===== config.mk =====
export PLATFORM = ihp-sg13g2
export DESIGN_NAME = mem_arbiter
export DESIGN_NICKNAME = d
export VERILOG_FILES = /design/src/rtl/mem_arbiter.sv
export SDC_FILE = /design/constraint.sdc
export NUM_CORES = 1
export LEC_CHECK = 0
export BUFFER_PORTS_ARGS = -buffer_cell sg13g2_buf_2
export CAP_MARGIN = 20
export CORE_ASPECT_RATIO = 0.8
export CORE_MARGIN = 20
export CORE_UTILIZATION = 27
export CTS_CLUSTER_DIAMETER = 200
export CTS_CLUSTER_SIZE = 8
export DETAILED_ROUTE_END_ITERATION = 10
export GPL_TIMING_DRIVEN = 0
export PLACE_DENSITY = 0.78
export SLEW_MARGIN = 20
export SYNTH_ARGS = -nofsm -noshare
export SYNTH_HDL_FRONTEND = slang
export SYNTH_SLANG_ARGS = --single-unit

===== constraint.sdc =====
create_clock -name clk -period 0.8 [get_ports clk]
set_input_delay 0.16 -clock clk [delete_from_list [all_inputs] [get_ports clk]]
set_output_delay 0.16 -clock clk [all_outputs]
set_load 0.01 [all_outputs]

===== src/rtl/mem_arbiter.sv =====
// Single-port memory arbiter between instruction fetch and load/store.
// Load/store wins by default; a starved fetch gains priority after MAX_WAIT denials.
module mem_arbiter #(
   parameter int ADDR_W   = 16,
   parameter int DATA_W   = 32,
   parameter int MAX_WAIT = 3
) (
   input  logic              clk,
   input  logic              rst,
   input  logic              if_req_i,
   input  logic [ADDR_W-1:0] if_addr_i,
   output logic              if_gnt_o,
   output logic              if_rvalid_o,
   output logic [DATA_W-1:0] if_rdata_o,
   input  logic              ls_req_i,
   input  logic              ls_we_i,
   input  logic [ADDR_W-1:0] ls_addr_i,
   input  logic [DATA_W-1:0] ls_wdata_i,
   output logic              ls_gnt_o,
   output logic              ls_rvalid_o,
   output logic [DATA_W-1:0] ls_rdata_o,
   output logic              mem_ce_o,
   output logic              mem_we_o,
   output logic [ADDR_W-1:0] mem_addr_o,
   output logic [DATA_W-1:0] mem_wdata_o,
   input  logic [DATA_W-1:0] mem_rdata_i
);

   typedef enum logic {
      PRIO_LS = 1'b0,
      PRIO_IF = 1'b1
   } prio_e;

   typedef enum logic [1:0] {
      OWN_NONE = 2'd0,
      OWN_IF   = 2'd1,
      OWN_LS   = 2'd2
   } owner_e;

   localparam logic [3:0] MAX_WAIT_C = 4'(MAX_WAIT);

   prio_e      state_q, state_d;
   owner_e     owner_q, owner_d;
   logic [3:0] wait_cnt_q, wait_cnt_d;
   logic       if_gnt_s, ls_gnt_s;

   // Grant selection; grants are held off while reset is asserted
   always_comb begin
      if_gnt_s = 1'b0;
      ls_gnt_s = 1'b0;
      if (!rst) begin
         if_gnt_s = 1'b0;
         ls_gnt_s = 1'b0;
      end else begin
         case (state_q)
            PRIO_LS: begin
               if (ls_req_i) begin
                  ls_gnt_s = 1'b1;
               end else if (if_req_i) begin
                  if_gnt_s = 1'b1;
               end else begin
                  ls_gnt_s = 1'b0;
               end
            end
            PRIO_IF: begin
               if (if_req_i) begin
                  if_gnt_s = 1'b1;
               end else if (ls_req_i) begin
                  ls_gnt_s = 1'b1;
               end else begin
                  if_gnt_s = 1'b0;
               end
            end
            default: begin
               if_gnt_s = 1'b0;
               ls_gnt_s = 1'b0;
            end
         endcase
      end
   end

   // Starvation counter, priority next state and read-owner next state
   always_comb begin
      wait_cnt_d = 4'd0;
      state_d    = state_q;
      owner_d    = OWN_NONE;

      if (if_req_i && !if_gnt_s) begin
         if (wait_cnt_q >= MAX_WAIT_C) begin
            wait_cnt_d = MAX_WAIT_C;
         end else begin
            wait_cnt_d = wait_cnt_q + 4'd1;
         end
      end else begin
         wait_cnt_d = 4'd0;
      end

      case (state_q)
         PRIO_LS: begin
            if (wait_cnt_d == MAX_WAIT_C) begin
               state_d = PRIO_IF;
            end else begin
               state_d = PRIO_LS;
            end
         end
         PRIO_IF: begin
            if (if_gnt_s || !if_req_i) begin
               state_d = PRIO_LS;
            end else begin
               state_d = PRIO_IF;
            end
         end
         default: state_d = PRIO_LS;
      endcase

      if (if_gnt_s) begin
         owner_d = OWN_IF;
      end else if (ls_gnt_s && !ls_we_i) begin
         owner_d = OWN_LS;
      end else begin
         owner_d = OWN_NONE;
      end
   end

   // State registers
   always_ff @(posedge clk or negedge rst) begin
      if (!rst) begin
         state_q    <= PRIO_LS;
         wait_cnt_q <= 4'd0;
         owner_q    <= OWN_NONE;
      end else begin
         state_q    <= state_d;
         wait_cnt_q <= wait_cnt_d;
         owner_q    <= owner_d;
      end
   end

   // Memory port drive and response routing; idle port is driven to zero
   always_comb begin
      mem_ce_o    = if_gnt_s | ls_gnt_s;
      mem_we_o    = ls_gnt_s & ls_we_i;
      mem_addr_o  = {ADDR_W{1'b0}};
      mem_wdata_o = {DATA_W{1'b0}};
      if (if_gnt_s) begin
         mem_addr_o  = if_addr_i;
         mem_wdata_o = ls_wdata_i;
      end else if (ls_gnt_s) begin
         mem_addr_o  = ls_addr_i;
         mem_wdata_o = ls_wdata_i;
      end else begin
         mem_addr_o  = {ADDR_W{1'b0}};
         mem_wdata_o = {DATA_W{1'b0}};
      end

      if_rvalid_o = (owner_q == OWN_IF);
      ls_rvalid_o = (owner_q == OWN_LS);
      if_rdata_o  = if_rvalid_o ? mem_rdata_i : {DATA_W{1'b0}};
      ls_rdata_o  = ls_rvalid_o ? mem_rdata_i : {DATA_W{1'b0}};
   end

   assign if_gnt_o = if_gnt_s;
   assign ls_gnt_o = ls_gnt_s;

endmodule

==> impl_summary.log, run 1 <==
[metrics] Congestion Overflow GR: 0
[metrics] max-cap check violation count: 0
[metrics] synth-to-layout area growth: 142%
[metrics] number of remaining DRC errors: 0
[metrics] startpoint-to-endpoint class of the critical path: reg -> out
[metrics] post-detail-place hpwl: 10200 um
[metrics] Syn. warnings: 1
[metrics] via count of the first global-routing pass: 2072
[metrics] tapcell count: 0
[metrics] all-layer global routing usage: 9.31%
[metrics] violations in the final reports: setup timing
[metrics] iteration count of the initial detailed-routing pass: 4
[metrics] layout filler cell count: 382
[metrics] number of port buffers: 217
[metrics] buffer cell driving the clock tree root: buf_4
[metrics] nature of the critical path startpoint: flip-flop
[metrics] horizontal die dimension: 135 um
[metrics] weighted congestion at the end of routability-driven global placement: 0.661
[metrics] global-route wire length before repair: 15800 um
[metrics] Synth Register Bits: 5
[metrics] normalized max-slew margin: 94.5%
[metrics] total area of sequential cells: 247 um^2
[metrics] Seq/Total Area, Yosys: 12.5%
[metrics] mean cell area of the mapped netlist: 10.4 um^2
[metrics] biggest area consumer among synthesized cells: and2_1
[metrics] summed instance area of the synthesized netlist: 0.00196 mm^2
[metrics] total number of nets in the final design: 546
[metrics] Detail Route Antenna Nets: 0
[metrics] synth cell count leaders: 97 x and2_1, 17 x o21ai_1, 16 x nand2_1, 16 x nand4_1, 10 x buf_2
[metrics] Reg clk slew, reported paths: 0.03 ns
[metrics] Hold/Removal Path Class: in -> reg
[metrics] # H-tree levels: 1
[metrics] placeable core region: 0.00683 mm^2
[metrics] endpoint arrival time on the critical path: 0.93 ns
[metrics] clk sink count: 5
[metrics] TritonCTS clock tree: built
[metrics] via density per instance: 4.63
[metrics] I/O pins: 219
[metrics] power per unit of standard cell area: 296 mW/mm^2
[metrics] total clock buffers created by CTS: 3
[metrics] die area: 0.0157 mm^2
[metrics] top cells by area in the synthesized netlist: and2_1 45%, dfrbpq_1 13%, nand4_1 8.9%
[metrics] Setup-failing EPs final: 114
[metrics] dominant cell by count in the synthesized netlist: and2_1
[metrics] buffer depth of the longest clock path: 2
[metrics] transition time at the pin with the least slew margin: 0.137 ns
[metrics] count of final hold-check violations: 0
[metrics] count of unique library cells instantiated by Yosys: 19
[metrics] Pins Over Slew Limit: 0
[metrics] hold bufs inserted after CTS: 0
[metrics] fraction of synthesized cell area taken by the top area cell type: 44.9%
[metrics] area occupied by multi-input gates: 0.00147 mm^2
[metrics] shortest clock period the worst path allows after layout: 1.09 ns
[metrics] unrepaired setup endpoints after global routing: true
[metrics] Max Clk Rate: 915 MHz
[metrics] outcome: finished with violations
[metrics] initial cell density of the core: 28.7%
[metrics] pre-CTS WS: -0.483 ns
[metrics] static leakage: 178 nW
[metrics] final worst-path cycle share: 137%
[metrics] Cell Rows: 19
[metrics] clock skew after layout: 0.000266 ns
[metrics] largest net degree at the start of global routing: 9
[metrics] Worst-Skew Late Latency: 0.15 ns
[metrics] Critical Path RT: 0.64 ns
[metrics] max-fanout violation count: 0
[metrics] number of antenna cells inserted: 0
[metrics] post-layout total power: 1.41 mW
[metrics] number of DRC markers in iteration 0: 53
[metrics] number of instances in the synthesized netlist: 188
[metrics] number of vias after detailed routing: 2057
[metrics] Peak supply drop: 0.00313 V
[metrics] sum of routed wire length over all layers: 11800 um
[metrics] maximum net fanout on the critical path: 8
[metrics] kind of end point of the critical path: output port
[metrics] vertical die dimension: 116 um
[metrics] number of nets produced by synthesis: 289
[metrics] commonest register cell after synthesis: dfrbpq_1
[metrics] layout cell share with drive strength beyond 1: 60.6%
[metrics] min setup slack post-route: -0.292 ns
[metrics] initial antenna violation count: 0
[metrics] average wire per cell in the routed design: 26.6 um
-- layout make-up --
type | count | area share [%]
clock inverters | 1 | 0.115
plain buffers | 19 | 6.84
inverters | 4 | 0.726
repair buffers | 253 | 55.2
flip-flops and latches | 5 | 5.20
multi-input cells | 159 | 31.0
clock buffers | 3 | 0.917
-- layout by cell type (no fill, tap or decap), drive strengths merged --
cell    instances
and2           97
nand4          16
nor2b           4
a21oi           3
o21ai          17
nand2b          1
dfrbpq          5
nand2          17
buf           275
nor2            3
inv             5
and3            1
-- metrics by stage --
stage / area (um^2) / hold WS [ns] / TNS (ns) / cells / utilization [%]
detailed placement: 4060 / 0.266 / -28.95 / 421 / 59.5
floorplan: 1980 / 0.213 / -0.439 / 188 / -
global route: 4750 / 0.113 / -25.82 / 444 / 69.5
CTS: 4670 / 0.115 / -22.66 / 442 / 68.4
finish: 4750 / 0.121 / -19.78 / 444 / 69.5
global placement: 3950 / 0.262 / -17.27 / 405 / 57.8
-- worst max-delay path, stage by stage, from the launching register on --
cell	delay, ns
dfrbpq_1	0.19
nor2b_2	0.12
buf_8	0.08
buf_2	0.08
buf_4	0.11
and2_1	0.10
buf_2	0.10
-- metal layers --
layer	track usage (%)	share of wire (%)	wire, um	vias to the layer above
Metal1	-	-	-	1114
Metal3	16.2	50	5880	28
Metal2	21.5	50	5850	915
Metal5	0	0	0	-
Metal4	0	0.70	83	0
-- state kept, by name (all words and copies together), names as in the netlist --
name	cells
state_q	1
owner_q	2
wait_cnt_q	2
-- path summary, 6_finish.rpt --
| kind | end | depth (start not counted) | slack [ns] | startpoint |
|---|---|---|---|---|
| max | ls_rdata_o[17] | 6 | -0.29 | owner_q[1] |
| min reg2reg | wait_cnt_q[0] | 1 | 0.27 | wait_cnt_q[0] |
| max reg2reg | owner_q[1] | 5 | 0.05 | state_q |
| min in group asynchronous | state_q | 2 | 0.33 | rst |
| max in group asynchronous | owner_q[1] | 2 | 0.45 | rst |
| min | owner_q[1] | 2 | 0.12 | ls_we_i |
-- report_power, final --
group	internal (mW)	switching [mW]
clock network	0.140	0.0615
registers	0.357	0.00472
logic	0.499	0.343
-- what timing repair did --
item                                    CTS  global route
setup buffers                            17             3
endpoints found under the setup margin  119           118
pin swaps                                55            11
gates resized for setup                  65            11
-- cells by family (layout without fill, tap and decap cells) --
group	count (synthesis)	in the layout	synth area share (%)
AO/OA/AOI/OAI	20	20	9.27
buffers and inverters	24	280	13.2
flip-flops	5	5	12.5
AND/OR/NAND/NOR	139	139	65.1
Power figures use the tool's default switching activity.
==> run 2: changes to the inputs <==
Settings changed: CORE_MARGIN 20 to 25.
==> run 2 against run 1 <==
Effect of this change: the run still ends with setup timing unresolved; first-iteration DRC count increased by 120%; setup slack worse by 0.068 ns; total power is 9.6% higher; count of clock-buffer cells in the layout did not move; critical endpoint is now if_rdata_o[21]; global-route usage grew 0.38 points; critical path type unchanged; die area is 17% higher.
==> impl_summary.log, run 2 (synthesis results as in run 1) <==
[metrics] min setup slack post-route: -0.360 ns
[metrics] endpoint arrival time on the critical path: 1.00 ns
[metrics] max-cap check violation count: 0
[metrics] # H-tree levels: 1
[metrics] clock skew after layout: 0.0000320 ns
[metrics] weighted congestion at the end of routability-driven global placement: 0.607
[metrics] power per unit of standard cell area: 295 mW/mm^2
[metrics] number of antenna cells inserted: 0
[metrics] clk sink count: 5
[metrics] startpoint-to-endpoint class of the critical path: reg -> out
[metrics] total clock buffers created by CTS: 3
[metrics] Pins Over Slew Limit: 0
[metrics] violations in the final reports: setup timing
[metrics] Max Clk Rate: 862 MHz
[metrics] most common cell after layout, fill and taps aside: buf_2
[metrics] tapcell count: 0
[metrics] number of vias after detailed routing: 2235
[metrics] TritonCTS clock tree: built
[metrics] kind of end point of the critical path: output port
[metrics] unrepaired setup endpoints after global routing: true
[metrics] via density per instance: 4.93
[metrics] largest net degree at the start of global routing: 9
[metrics] maximum net fanout on the critical path: 8
[metrics] total area of sequential cells: 247 um^2
[metrics] total number of nets in the final design: 555
[metrics] shortest clock period the worst path allows after layout: 1.16 ns
[metrics] all-layer global routing usage: 9.68%
[metrics] number of remaining DRC errors: 0
[metrics] commonest non-fill, non-tap cells in the layout: 221 x buf_2, 96 x and2_1, 25 x buf_8
[metrics] buffer cell driving the clock tree root: buf_4
[metrics] average wire per cell in the routed design: 32.9 um
[metrics] number of DRC markers in iteration 0: 118
[metrics] sum of routed wire length over all layers: 14900 um
[metrics] static leakage: 166 nW
[metrics] vertical die dimension: 126 um
[metrics] Critical Path RT: 0.64 ns
[metrics] count of final hold-check violations: 0
[metrics] iteration count of the initial detailed-routing pass: 4
[metrics] Placed Cells: 421
[metrics] synth-to-layout area growth: 167%
[metrics] Congestion Overflow GR: 0
[metrics] final worst-path cycle share: 145%
[metrics] post-detail-place hpwl: 11300 um
[metrics] initial cell density of the core: 28.8%
[metrics] outcome: finished with violations
[metrics] max-fanout violation count: 0
[metrics] transition time at the pin with the least slew margin: 0.178 ns
[metrics] horizontal die dimension: 145 um
[metrics] area occupied by multi-input gates: 0.00146 mm^2
[metrics] Detail Route Antenna Nets: 0
[metrics] Finished Layout Cells: 453
[metrics] WL Metal4: 294 um
[metrics] number of port buffers: 217
[metrics] layout cell share with drive strength beyond 1: 61.1%
[metrics] Hold/Removal Path Class: in -> reg
[metrics] hold bufs inserted after CTS: 0
[metrics] layout filler cell count: 332
[metrics] normalized max-slew margin: 92.9%
[metrics] wire length on Metal2: 8140 um
[metrics] global-route wire length before repair: 19100 um
[metrics] registers with the most flip-flops: owner_q (2), wait_cnt_q (2), state_q (1)
[metrics] Metal3 Routed Length: 6460 um
[metrics] die area: 0.0183 mm^2
[metrics] Cell Rows: 19
[metrics] initial antenna violation count: 0
[metrics] via count of the first global-routing pass: 2259
[metrics] Peak supply drop: 0.00645 V
[metrics] I/O pins: 219
[metrics] pre-CTS WS: -0.513 ns
[metrics] buffer depth of the longest clock path: 2
[metrics] Worst-Skew Late Latency: 0.16 ns
[metrics] placeable core region: 0.00679 mm^2
[metrics] nature of the critical path startpoint: flip-flop
[metrics] Setup-failing EPs final: 119
[metrics] Reg clk slew, reported paths: 0.03 ns
run 2: cell types whose count changed in the layout (fill, tap and decap cells not counted), sizes merged:
cell  change
buf       +9
run 2: path summary, 6_finish.rpt:
check,end,depth (start not counted),start,slack (ns)
min in group asynchronous,wait_cnt_q[0],1,rst,0.17
setup reg to reg,owner_q[1],6,state_q,-0.01
hold reg to reg,wait_cnt_q[0],1,wait_cnt_q[0],0.27
setup / recovery,if_rdata_o[21],7,owner_q[1],-0.36
max in group asynchronous,owner_q[1],1,rst,0.61
hold / removal,owner_q[1],2,ls_we_i,0.13
run 2: routing by layer:
layer   part of all wire (%)  track usage, %  vias up
Metal5                     0               0        -
Metal4                   2.0               0        0
Metal3                    43            15.3       62
Metal2                    55            24.6     1034
Metal1                     -               -     1139
run 2: timing repair:
| item | 4_1_cts | 5_1_grt |
|---|---|---|
| pin swaps | 80 | 8 |
| setup buffers | 19 | 14 |
| resized for setup | 74 | 29 |
| endpoints found under the setup margin | 119 | 120 |
| endpoints found under the hold margin | 0 | 0 |
run 2: through the flow:
stage / utilization [%] / power [mW] / hold WS [ns] / setup TNS, ns / instance area, um^2
6_report: 77.0 / 1.54 / 0.127 / -29.37 / 5230
5_1_grt: 77.0 / 1.62 / 0.122 / -34.66 / 5230
4_1_cts: 72.0 / 1.44 / 0.123 / -24.47 / 4890
3_5_place_dp: 59.8 / 1.06 / 0.265 / -28.78 / 4060
3_3_place_gp: 58.1 / 1.03 / 0.259 / -17.30 / 3950
2_1_floorplan: - / 0.647 / 0.213 / -0.439 / 1980
run 2: layout make-up:
type | instances | area share (%)
flip-flops and latches | 5 | 4.72
inverters | 4 | 0.520
clock buffers | 3 | 0.833
repair buffers | 263 | 58.6
clock inverters | 1 | 0.104
multi-input cells | 159 | 28.0
plain buffers | 18 | 7.25
run 2: critical path, stage by stage (launching register included):
cell and delay (ns):
dfrbpq_1 0.18, buf_1 0.08, nor2b_1 0.09, buf_4 0.15
buf_8 0.09, buf_16 0.07, and2_1 0.09, buf_2 0.09
run 2: power breakdown:
group	switching, mW	internal (mW)	total, mW
combinational	0.386	0.580	0.966
sequential	0.00506	0.357	0.362
clock	0.0721	0.140	0.212
total	0.463	1.08	1.54
==> run 3: changes to the inputs <==
Settings changed: SETUP_SLACK_MARGIN set to 0.4.
Clock period 0.8 ns to 1 ns, I/O delays scaled along.
==> run 3 against run 2 <==
Effect of this change: the flow still finishes with violations (setup timing); cell count shrank 0.88%; critical endpoint is now mem_addr_o[9]; die area is the same; largest power group unchanged; non-clock buffer count shrank 4; sequential share of layout area shrank 0.14 points; setup slack gained 0.22 ns; global-route usage shrank 0.17 points.
==> impl_summary.log, run 3 (synthesis results as in run 1) <==
[metrics] via density per instance: 4.99
[metrics] min setup slack post-route: -0.136 ns
[metrics] buffer cell driving the clock tree root: buf_4
[metrics] Placed Cells: 421
[metrics] vertical die dimension: 126 um
[metrics] Clock power frac: 13.0%
[metrics] cells along the critical path: nor2b_2 > nand2b_2 > buf_8 > buf_16 > buf_16 > o21ai_1 > buf_2
[metrics] via count of the first global-routing pass: 2224
[metrics] buffering stage count on the worst path with inverters included: 4
[metrics] violations in the final reports: setup timing
[metrics] Reg clk slew, reported paths: 0.03 ns
[metrics] Critical Path RT: 0.80 ns
[metrics] Finished Layout Cells: 449
[metrics] tapcell count: 0
[metrics] clock skew after layout: 0.00359 ns
[metrics] Congestion Overflow GR: 0
[metrics] slowest stage delay, CP: 0.20 ns
[metrics] number of port buffers: 217
[metrics] max-fanout violation count: 0
[metrics] Peak supply drop: 0.00153 V
[metrics] max-cap check violation count: 0
[metrics] number of remaining DRC errors: 0
[metrics] post-detail-place hpwl: 11300 um
[metrics] I/O pins: 219
[metrics] # H-tree levels: 1
[metrics] Setup-failing EPs final: 109
[metrics] endpoint arrival time on the critical path: 0.94 ns
[metrics] smallest hold slack: 0.160 ns
[metrics] transition time at the pin with the least slew margin: 0.156 ns
[metrics] commonest non-fill, non-tap cells in the layout: 217 x buf_2, 96 x and2_1, 24 x buf_16
[metrics] Worst-Skew Late Latency: 0.16 ns
[metrics] maximum net fanout on the critical path: 8
[metrics] horizontal die dimension: 145 um
[metrics] normalized max-slew margin: 93.8%
[metrics] Post-Place Cell Area: 0.00423 mm^2
[metrics] weighted congestion at the end of routability-driven global placement: 0.654
[metrics] fraction of power spent switching nets: 29.0%
[metrics] cell type of the slowest stage on the worst timing path: dfrbpq_2
[metrics] kind of end point of the critical path: output port
[metrics] count of final hold-check violations: 0
[metrics] synth-to-layout area growth: 177%
[metrics] all-layer global routing usage: 9.51%
[metrics] Setup TNS: -6.81 ns
[metrics] total number of nets in the final design: 551
[metrics] initial cell density of the core: 28.8%
[metrics] power per unit of standard cell area: 236 mW/mm^2
[metrics] number of vias after detailed routing: 2239
[metrics] NetSw: 0.372 mW
[metrics] startpoint-to-endpoint class of the critical path: reg -> out
[metrics] layout cell share with drive strength beyond 1: 61.5%
[metrics] shortest clock period the worst path allows after layout: 1.14 ns
[metrics] buffer depth of the longest clock path: 2
[metrics] largest net degree at the start of global routing: 9
[metrics] clk sink count: 5
[metrics] total clock buffers created by CTS: 3
[metrics] Detail Route Antenna Nets: 0
[metrics] Top cell by count, worst path: buf_16
[metrics] gate family responsible for the most delay along the worst path: buffers and inverters
[metrics] nature of the critical path startpoint: flip-flop
[metrics] initial antenna violation count: 0
[metrics] static leakage: 165 nW
[metrics] number of antenna cells inserted: 0
[metrics] TritonCTS clock tree: built
[metrics] power share of the combinational group: 64.3%
[metrics] number of DRC markers in iteration 0: 125
[metrics] sum of routed wire length over all layers: 14600 um
[metrics] global-route wire length before repair: 18700 um
[metrics] sequential share of power: 22.7%
[metrics] Max Clk Rate: 880 MHz
[metrics] most common cell after layout, fill and taps aside: buf_2
[metrics] Hold/Removal Path Class: in -> reg
[metrics] iteration count of the initial detailed-routing pass: 4
[metrics] post-layout total power: 1.28 mW
[metrics] outcome: finished with violations
[metrics] die area: 0.0183 mm^2
[metrics] Int Power: 0.909 mW
[metrics] average wire per cell in the routed design: 32.5 um
[metrics] post-layout instance area: 0.00543 mm^2
[metrics] registers with the most flip-flops: owner_q (2), wait_cnt_q (2), state_q (1)
[metrics] unrepaired setup endpoints after global routing: true
[metrics] final worst-path cycle share: 114%
[metrics] placeable core region: 0.00679 mm^2
[metrics] Pins Over Slew Limit: 0
[metrics] Cell Rows: 19
run 3: worst register-to-register path, stage by stage, from the launching register on:
cell and delay [ns]:
dfrbpq_2 0.20, nor2b_2 0.04, nand2b_2 0.11, buf_8 0.08, buf_16 0.07, buf_8 0.07
nor2_2 0.05
run 3: cell type report:
class                           count  area (um^2)
Buffer                             20          633
Multi-Input combinational cell    159         1470
Fill cell                         288         1360
Clock inverter                      1         5.44
Timing Repair Buffer              257         2990
Clock buffer                        3         43.5
Inverter                            4         34.5
Sequential cell                     5          249
run 3: worst paths after layout:
kind                                 end           from  cells after the start  slack (ns)
min in group asynchronous     owner_q[1]            rst                      2        0.38
min                           owner_q[1]        ls_we_i                      2        0.16
max in group asynchronous  wait_cnt_q[0]            rst                      2        0.60
max                        mem_addr_o[9]        state_q                      7       -0.14
min reg2reg                wait_cnt_q[0]  wait_cnt_q[0]                      1        0.29
max reg2reg                   owner_q[0]        state_q                      6        0.27
run 3: power by group through the flow:
| stage | Sequential, mW | Combinational [mW] | Clock [mW] |
|---|---|---|---|
| after floorplan | 0.290 | 0.260 | 0 |
| after global placement | 0.291 | 0.565 | 0 |
| after detailed placement | 0.291 | 0.587 | 0 |
| after CTS | 0.290 | 0.749 | 0.167 |
| after global routing | 0.292 | 0.874 | 0.184 |
| final | 0.291 | 0.824 | 0.167 |
run 3: stage by stage:
step | util [%] | setup WS [ns]
5_1_grt | 79.9 | -0.195
3_3_place_gp | 60.6 | -0.139
2_1_floorplan | - | 0.0747
3_5_place_dp | 62.4 | -0.289
4_1_cts | 75.8 | -0.146
6_report | 79.9 | -0.136
run 3: what timing repair did:
action / CTS / global route
hold buffers: 0 / 0
pin swaps: 4 / 8
endpoints found under the setup margin: 123 / 123
setup buffers: 19 / 5
gates resized for setup: 77 / 25
run 3: routing by layer:
metal	wire length, um	vias up	track usage [%]
Metal2	7070	1033	21.7
Metal1	-	1129	-
Metal4	354	0	0
Metal3	7180	77	16.8
Metal5	0	-	0
